### src/rtl/srdl_apb_regif.sv
// APB4 slave front end for a generated register block: turns each APB transfer into a
// single-cycle register access strobe and returns the captured read value with optional wait states.
module srdl_apb_regif #(
    parameter int NREGS        = 8,
    parameter int DATA_W       = 32,
    parameter int ADDR_W       = 12,
    parameter int WAIT_STATES  = 0,
    parameter int ERR_UNMAPPED = 1
) (
    input  logic                    clk,
    input  logic                    rst,
    input  logic                    psel,
    input  logic                    penable,
    input  logic                    pwrite,
    input  logic [ADDR_W-1:0]       paddr,
    input  logic [DATA_W-1:0]       pwdata,
    input  logic [DATA_W/8-1:0]     pstrb,
    output logic                    pready,
    output logic [DATA_W-1:0]       prdata,
    output logic                    pslverr,
    output logic [NREGS-1:0]        reg_acc,
    output logic                    reg_rd,
    output logic                    reg_wr,
    output logic [DATA_W-1:0]       reg_wdata,
    output logic [DATA_W-1:0]       reg_wmask,
    input  logic [NREGS*DATA_W-1:0] reg_rdata
);
    // state  | meaning
    // IDLE   | waiting for an APB access phase
    // STROBE | single cycle: register strobes out, read value captured
    // WAIT   | counting down configured wait states
    // DONE   | pready (and pslverr) for one cycle
    typedef enum logic [1:0] {IDLE, STROBE, WAIT, DONE} state_t;

    localparam int         IDX_W     = (NREGS > 1) ? $clog2(NREGS) : 1;
    localparam int         NBYTES    = DATA_W / 8;
    localparam logic [2:0] WAIT_LOAD = (WAIT_STATES > 0) ? 3'(WAIT_STATES - 1) : 3'd0;

    state_t              state, state_nxt;
    logic [IDX_W-1:0]    idx_q;
    logic                write_q, mapped_q, noop_q;
    logic [DATA_W-1:0]   wdata_q;
    logic [NBYTES-1:0]   strb_q;
    logic [2:0]          wait_cnt;

    logic                access, mapped_d, noop_d, strobe;
    logic [ADDR_W-3:0]   idx_full;
    logic [DATA_W-1:0]   rdata_sel;

    assign access   = psel && penable;
    assign idx_full = paddr[ADDR_W-1:2];
    assign mapped_d = (32'(idx_full) < 32'(NREGS)) && (paddr[1:0] == 2'b00);
    assign noop_d   = pwrite && (pstrb == '0);

    always_comb begin
        state_nxt = state;
        case (state)
            IDLE:    if (access) state_nxt = STROBE;
            STROBE:  if (!access)               state_nxt = IDLE;
                     else if (WAIT_STATES > 0)  state_nxt = WAIT;
                     else                       state_nxt = DONE;
            WAIT:    if (!access)               state_nxt = IDLE;
                     else if (wait_cnt == 3'd0) state_nxt = DONE;
            DONE:    state_nxt = IDLE;
            default: state_nxt = IDLE;
        endcase
    end

    always_ff @(posedge clk or posedge rst) begin
        if (rst) begin
            state    <= IDLE;
            idx_q    <= '0;
            write_q  <= 1'b0;
            mapped_q <= 1'b0;
            noop_q   <= 1'b0;
            wdata_q  <= '0;
            strb_q   <= '0;
            wait_cnt <= 3'd0;
            prdata   <= '0;
        end else begin
            state <= state_nxt;
            if (state == IDLE && access) begin
                idx_q    <= paddr[2 +: IDX_W];
                write_q  <= pwrite;
                mapped_q <= mapped_d;
                noop_q   <= noop_d;
                wdata_q  <= pwdata;
                strb_q   <= pstrb;
            end
            if (state == STROBE)
                wait_cnt <= WAIT_LOAD;
            else if (state == WAIT && wait_cnt != 3'd0)
                wait_cnt <= wait_cnt - 3'd1;
            // Captured alongside the read strobe so read-side-effect fields return their old value
            if (state == STROBE)
                prdata <= (mapped_q && !write_q) ? rdata_sel : '0;
        end
    end

    assign rdata_sel = reg_rdata[int'(idx_q)*DATA_W +: DATA_W];

    always_comb begin
        reg_wmask = '0;
        for (int b = 0; b < NBYTES; b++)
            reg_wmask[b*8 +: 8] = {8{strb_q[b]}};
    end

    assign strobe    = (state == STROBE) && mapped_q && !noop_q;
    assign reg_acc   = strobe ? (NREGS'(1) << idx_q) : '0;
    assign reg_rd    = strobe && !write_q;
    assign reg_wr    = strobe && write_q;
    assign reg_wdata = wdata_q;
    assign pready    = (state == DONE);
    assign pslverr   = (state == DONE) && (ERR_UNMAPPED != 0) && !mapped_q;
endmodule

### config.mk
export PLATFORM = asap7
export DESIGN_NAME = srdl_apb_regif
export DESIGN_NICKNAME = d
export VERILOG_FILES = /design/src/rtl/srdl_apb_regif.sv
export SDC_FILE = /design/constraint.sdc
export NUM_CORES = 1
export LEC_CHECK = 0
export BUFFER_PORTS_ARGS = -buffer_cell BUFx3_ASAP7_75t_R
export CORE_ASPECT_RATIO = 1.5
export CORE_MARGIN = 1.2
export CORE_UTILIZATION = 40
export CORNER = BC
export DETAILED_ROUTE_END_ITERATION = 12
export GPL_TIMING_DRIVEN = 1
export MAX_ROUTING_LAYER = M5
export PLACE_DENSITY = 0.74
export SLEW_MARGIN = 40
export SYNTH_ARGS = -nofsm -noshare
export SYNTH_HDL_FRONTEND = slang
export SYNTH_SLANG_ARGS = --single-unit
### constraint.sdc
# times in ps, capacitances in fF
create_clock -name clk -period 195 [get_ports clk]
set_input_delay 19.5 -clock clk [delete_from_list [all_inputs] [get_ports clk]]
set_output_delay 19.5 -clock clk [all_outputs]
set_load 1 [all_outputs]
==> results of run 1 <==
repair_timing:
action / CTS / global route
hold buffers: 71 / 5
pin swaps: 10 / 16
setup endpoints to repair: 18 / 63
resized for setup: 30 / 41
setup buffers: 16 / 13
endpoints found under the hold margin: 72 / 5
gates cloned: 1 / 9
power by group through the flow:
stage	Clock (uW)	Combinational, uW	Sequential [uW]
finish	453	1450	535
global route	473	1490	537
CTS	456	1320	534
detailed placement	0	1220	550
global placement	0	1210	549
floorplan	0	833	547
cell usage in the layout, fill, tap and decap left out, types with 2 or more instances in the layout:
cell type and instances:
NAND2x1 4, INVx4 3, AO221x1 5, AND3x1 30, NOR2x1 3, BUFx4 12, AO32x1 33, OR4x1 43
BUFx4f 4, BUFx2 77, OR2x2 85, OR5x1 2, OA21x2 42, NAND2x2 2, AND2x2 68, AO21x1 46
BUFx3 455, NOR2x2 2, AND2x4 7, OA222x2 17, OR3x1 15, INVx2 5, BUFx12f 14, TIEHIx1 79
OA211x2 43, BUFx12 2, BUFx6f 18, NOR3x1 2, DFFASRHQNx1 79, INVx1 78
how the worst max path moves through the flow:
stage	start	endpoint	slack, ps	depth (start not counted)
2_1_floorplan	idx_q[2]	reg_acc[4]	13	5
3_3_place_gp	idx_q[1]	prdata[23]	5	5
3_5_place_dp	idx_q[1]	prdata[23]	0.7	5
4_1_cts	state[0]	reg_acc[5]	-10	5
5_1_grt	state[0]	reg_acc[5]	-17	5
6_report	idx_q[1]	prdata[19]	-8	8
worst max-delay path, delay by kind of cell (launching register included):
family                 cells  cell delay [ps]
buffers and inverters      4               61
flip-flops                 1               48
AO/OA/AOI/OAI              2               47
AND/OR/NAND/NOR            2               40
stage by stage:
step,cell area (um^2),util (%),std cells
global placement,128,60.1,1291
global route,142,66.9,1420
floorplan,90.2,-,789
finish,142,66.9,1420
detailed placement,128,60.1,1291
CTS,138,64.8,1394
layer usage:
metal,share of wire [%],wire length [um]
M2,31,1110
M3,44,1590
M4,16,560
M5,9.3,336
M6,0,0
M7,0,0
flip-flops by register name, indices dropped and copies added (netlist names):
register	flops
prdata	32
reg_wdata	32
strb_q	4
idx_q	3
wait_cnt	3
state	2
mapped_q	1
noop_q	1
write_q	1
final cells by class:
cell class	count	area share, %
clock buffers	13	1.15
clock inverters	3	0.195
inverters	84	2.67
multi-input cells	459	32.8
flip-flops and latches	79	21.1
well taps	132	2.71
tie cells	79	2.43
repair buffers	571	37.0
cells by family (layout without fill, tap and decap cells):
kind of cell | count (synthesis) | count (layout)
and+or+nand+nor | 270 | 270
AOI/OAI and AO/OA | 188 | 188
other | 1 | 79
buffers and inverters | 172 | 671
DFF | 79 | 79
xor gates and xnor gates | 1 | 1
==> metrics.md, run 1 <==
| Metric | Value |
|---|---|
| Most heavily used metal layer in global routing | M2 |
| Headroom to the max-slew limit | 77.2% |
| Part of the total power dissipated in combinational logic | 59.4% |
| Via count of the routed design | 9803 |
| Vias in the first global route | 8984 |
| Area share of the leading cell type in the synthesized netlist | 34.5% |
| Critical path data arrival time | 248 ps |
| Drt wl/cell | 2.54 um |
| Xor/xnor share of the synthesized area | 0.185% |
| Synth-to-layout area growth | 63.8% |
| Global-route wire length before repair | 5040 um |
| Slowest stage cell, crit path | DFFASRHQNx1 |
| Register-to-register setup slack | -8 ps |
| Sequential group share of total power | 22.0% |
| Ratio of total power to cell area | 17100 nW/um^2 |
| Max cap viols | 0 |
| Endpoint class of the critical path | register |
| Final worst hold slack | 3.34 ps |
| Startpoint of the worst-slack reg-to-reg timing path | idx_q[1] |
| Max Root-Sink Buffers | 2 |
| Number of fill cells | 1132 |
| Worst setup skew after layout | 2.96 ps |
| Post-Route WL | 3600 um |
| Worst Tran Pin Value | 72.9 ps |
| I/O pin cnt | 417 |
| Setup repair after global routing missed its margin | true |
| Run status | finished, violations left |
| Number of cells produced by synthesis | 711 |
| Top achievable clock speed | 4.92 GHz |
| Critical Path Max Stage Delay | 48 ps |
| Hold Crit Depth | 3 |
| Top area cells in the synthesized netlist | DFFASRHQNx1, OR2x2, AND2x2 |
| Startpoint of the tightest hold check path | reg_rdata[207] |
| Hold/Removal Path Class | in -> reg |
| CP max FO | 7 |
| Fraction of M4 tracks used by global routing | 6.46% |
| Number of pins with negative max-slew slack in the final report | 0 |
| Clock network latency to the later pin of the worst-skew pair | 49 ps |
| Time the worst path needs with I/O delays and setup | 203 ps |
| DIE AREA | 295 um^2 |
| Fraction of the mapped netlist area in compound gates | 24.3% |
| Number of distinct library cells after synthesis | 31 |
| Number of search-and-repair iterations in the first detailed-routing pass | 4 |
| Total clock buffers created by CTS | 9 |
| Fin worst setup slack | -8.22 ps |
| Number of endpoints failing setup at the final stage | 26 |
| Clock power share | 18.6% |
| Chip Height | 20.4 um |
| End of the worst hold path | prdata[15] |
| Net load switching power | 828 uW |
| Maximum level of the CTS H-tree | 3 |
| Number of flip-flops and latches in the synthesized netlist | 79 |
| Starting utilization of the core area | 40.8% |
| Fraction of the yosys area taken by sequential cells | 34.5% |
| # DRC | 0 |
| Post-Route Setup TNS | -128 ps |
| Post-synthesis simple-gate area fraction | 28.4% |
| Post-route ant nets | 0 |
| Post-synth top area cell | DFFASRHQNx1 |
| Leakage dissipation | 0.0936 uW |
| Global-route congestion overflow total | 0 |
| Synth warn | 1 |
| Fraction of M2 tracks used by global routing | 28.2% |
| Global routing usage summed across all routing layers | 18.1% |
| Total area of multi-input combinational cells | 46.7 um^2 |
| Violated checks | negative setup slack |
| Cell with the most instances after synthesis | OR2x2 |
| Global Route M3 Usage | 26.2% |
| Post-DP HPWL | 2700 um |
| Post-synth top cells | OR2x2, INVx1, DFFASRHQNx1 |
| Sequential cell area | 29.9 um^2 |
| Area share of fa/ha/maj cells after synthesis | 0% |
| Clock root cell | BUFx4 |
| Reg2reg end | prdata[19] |
| Avg Cell Area, Syn | 0.122 um^2 |
| Crit-path cells | BUFx6f > BUFx6f > BUFx12f > BUFx12f > OR2x2 > OA211x2 > OR4x1 > AO32x1 |
| Portion of the clock cycle consumed by the worst path in the final layout | 104% |
| Sw frac | 34.0% |
| Number of placement rows | 66 |
| Mean number of vias per cell | 6.90 |
| Clk sink count | 79 |
| Worst-case vdd ir drop | 4.16 mV |
| Antenna diode instance count | 0 |
| Kind of start point of the critical path | register |
| Total design power | 2430 uW |
| Clock slew seen by the registers of the worst setup and hold paths | 20 ps |
| Pre-CTS setup slack | 0.704 ps |
| Main flop type after synthesis | DFFASRHQNx1 |
| Setup Crit Path Kind | reg -> reg |
| Share of post-route cells with drive strength above 1 | 67.1% |
| Number of nets at the end of the flow | 1592 |
| Routability congestion estimate | 0.635 |
| Internal Dissipation | 1610 uW |
| Post-synthesis cell area | 86.8 um^2 |
| Number of design-rule violations left by the first detailed-router iteration | 185 |
| Number of input and output port buffers inserted | 416 |
| Share of async-settable or async-resettable flops after synthesis | 100% |
| Core Box Area | 213 um^2 |
| Depth of the most critical reg-to-reg path | 8 |
| Fin. Hold Viols | 0 |
| Largest family of logic cells by synthesized area | simple AND/OR/NAND/NOR gates |
| Critical path required time | 240 ps |
| CTS tree | built |
| Pin count of the biggest net entering global routing | 45 |
| Die Wd | 14.4 um |
Power figures use the tool's default switching activity.
==> inputs of run 2 (changes only) <==
--- a/config.mk
+++ b/config.mk
@@ -14,6 +14,7 @@
 export GPL_TIMING_DRIVEN = 1
 export MAX_ROUTING_LAYER = M5
 export PLACE_DENSITY = 0.74
+export RECOVER_POWER = 25
 export SLEW_MARGIN = 40
 export SYNTH_ARGS = -nofsm -noshare
 export SYNTH_HDL_FRONTEND = slang
==> metrics.md, run 2 (synthesized netlist as in run 1, its figures left out) <==
| Metric | Value |
|---|---|
| Sequential group share of total power | 22.0% |
| Worst-case vdd ir drop | 4.16 mV |
| Reg2reg end | prdata[19] |
| Post-route ant nets | 0 |
| Clock power share | 18.6% |
| Chip Height | 20.4 um |
| Hold/Removal Path Class | in -> reg |
| Clock network latency to the later pin of the worst-skew pair | 49 ps |
| Max Root-Sink Buffers | 2 |
| Mean number of vias per cell | 6.90 |
| Number of nets at the end of the flow | 1592 |
| Worst Tran Pin Value | 121 ps |
| Clock root cell | BUFx4 |
| CP max FO | 7 |
| Startpoint of the worst-slack reg-to-reg timing path | idx_q[1] |
| Number of placement rows | 66 |
| Setup repair after global routing missed its margin | true |
| Headroom to the max-slew limit | 62.2% |
| Most used cells in the layout excluding fill and tap cells | BUFx3, OR2x2, BUFx2 |
| Global-route congestion overflow total | 0 |
| Global-route wire length before repair | 5040 um |
| Max cap viols | 0 |
| Fin worst setup slack | -8.29 ps |
| Clock slew seen by the registers of the worst setup and hold paths | 20 ps |
| Critical path data arrival time | 248 ps |
| I/O pin cnt | 417 |
| Core Box Area | 213 um^2 |
| Routed M2 length | 1110 um |
| Part of the total power dissipated in combinational logic | 59.4% |
| Number of input and output port buffers inserted | 416 |
| Number of design-rule violations left by the first detailed-router iteration | 185 |
| M4 wirelength from detailed routing | 560 um |
| Maximum level of the CTS H-tree | 3 |
| Pin count of the biggest net entering global routing | 45 |
| Routability congestion estimate | 0.635 |
| End of the worst hold path | prdata[15] |
| Net load switching power | 828 uW |
| Internal Dissipation | 1600 uW |
| Synth-to-layout area growth | 63.7% |
| Total design power | 2430 uW |
| CTS tree | built |
| Register-to-register setup slack | -8 ps |
| Setup Crit Path Kind | reg -> reg |
| Uppermost routed layer | M5 |
| Sw frac | 34.0% |
| Starting utilization of the core area | 40.8% |
| Share of post-route cells with drive strength above 1 | 67.0% |
| Area of all placed cells without fillers | 142 um^2 |
| Vias in the first global route | 8984 |
| Portion of the clock cycle consumed by the worst path in the final layout | 104% |
| Post-detailed-placement cell area | 128 um^2 |
| Via count of the routed design | 9803 |
| Ratio of total power to cell area | 17100 nW/um^2 |
| Violated checks | negative setup slack |
| Total clock buffers created by CTS | 9 |
| Global routing usage summed across all routing layers | 18.1% |
| Leakage dissipation | 0.0935 uW |
| Antenna diode instance count | 0 |
| Number of endpoints failing setup at the final stage | 26 |
| Drt wl/cell | 2.54 um |
| Number of search-and-repair iterations in the first detailed-routing pass | 4 |
| Top achievable clock speed | 4.92 GHz |
| Worst setup skew after layout | 2.95 ps |
| DIE AREA | 295 um^2 |
| Final standard cell count with taps included and fillers excluded | 1420 |
| Endpoint class of the critical path | register |
| Fin. Hold Viols | 0 |
| Number of pins with negative max-slew slack in the final report | 0 |
| Run status | finished, violations left |
| Startpoint of the tightest hold check path | reg_rdata[207] |
| # DRC | 0 |
| Die Wd | 14.4 um |
| Final worst hold slack | 3.33 ps |
| Hold Crit Depth | 3 |
| Kind of start point of the critical path | register |
| Post-DP HPWL | 2700 um |
| Critical path required time | 240 ps |
| Time the worst path needs with I/O delays and setup | 203 ps |
| M3 WL post-DR | 1590 um |
| Cell Count Post-Placement | 1291 |
| Post-Route WL | 3600 um |
| Clk sink count | 79 |
| Commonest non-fill, non-tap cell in the layout | BUFx3 |
| Depth of the most critical reg-to-reg path | 8 |
## run 2: changes by cell type in the layout (fill, tap and decap cells not counted)
| cell | delta |
|---|---|
| BUFx2 | +4 |
| BUFx3 | -3 |
| BUFx6f | -1 |
| INVx1 | +1 |
| INVx2 | -1 |
## run 2: worst max path at each step
stage	slack, ps	end	from
2_1_floorplan	13	reg_acc[4]	idx_q[2]
3_3_place_gp	5	prdata[23]	idx_q[1]
3_5_place_dp	0.7	prdata[23]	idx_q[1]
4_1_cts	-10	reg_acc[5]	state[0]
5_1_grt	-17	reg_acc[5]	state[0]
6_report	-8	prdata[19]	idx_q[1]
## run 2: routing by layer
layer  GRT usage, %  vias up
M2             28.2     4973
M4             6.46      284
M6                -        0
M5             7.73        0
M7                -        -
M3             26.2     1009
M1                -     3537
## run 2: final cells by class
cell class / count / area (um^2)
Clock buffer: 13 / 1.63
Fill cell: 1137 / 70.6
Clock inverter: 3 / 0.277
Timing Repair Buffer: 571 / 52.5
Inverter: 84 / 3.78
Tap cell: 132 / 3.85
Tie cell: 79 / 3.46
Multi-Input combinational cell: 459 / 46.7
Sequential cell: 79 / 29.9
## run 2: metrics by stage
step | util, % | setup WS (ps) | TNS (ps)
after global routing | 66.8 | -17.3 | -336
after global placement | 60.1 | 4.64 | 0
after CTS | 64.8 | -10.0 | -70.0
final | 66.8 | -8.29 | -129
after detailed placement | 60.1 | 0.704 | 0
after floorplan | - | 12.9 | 0
## run 2: critical path, stage by stage, from the launching register on
cell and delay (ps):
DFFASRHQNx1 48, BUFx6f 20, BUFx6f 14, BUFx12f 14, BUFx12f 14, OR2x2 16, OA211x2 26, OR4x1 24
AO32x1 21
## run 2: power groups by stage
stage               registers (uW)  logic, uW  clock network, uW
finish                         535       1440                453
detailed placement             550       1220                  0
CTS                            534       1320                456
floorplan                      547        833                  0
global route                   537       1490                473
global placement               549       1210                  0
## run 2: timing repair
action,in CTS,in global routing
endpoints found under the hold margin,72,5
resized for setup,30,41
pin swaps,10,16
setup buffers,16,13
gates cloned,1,9
setup endpoints to repair,18,63
hold buffers,71,5
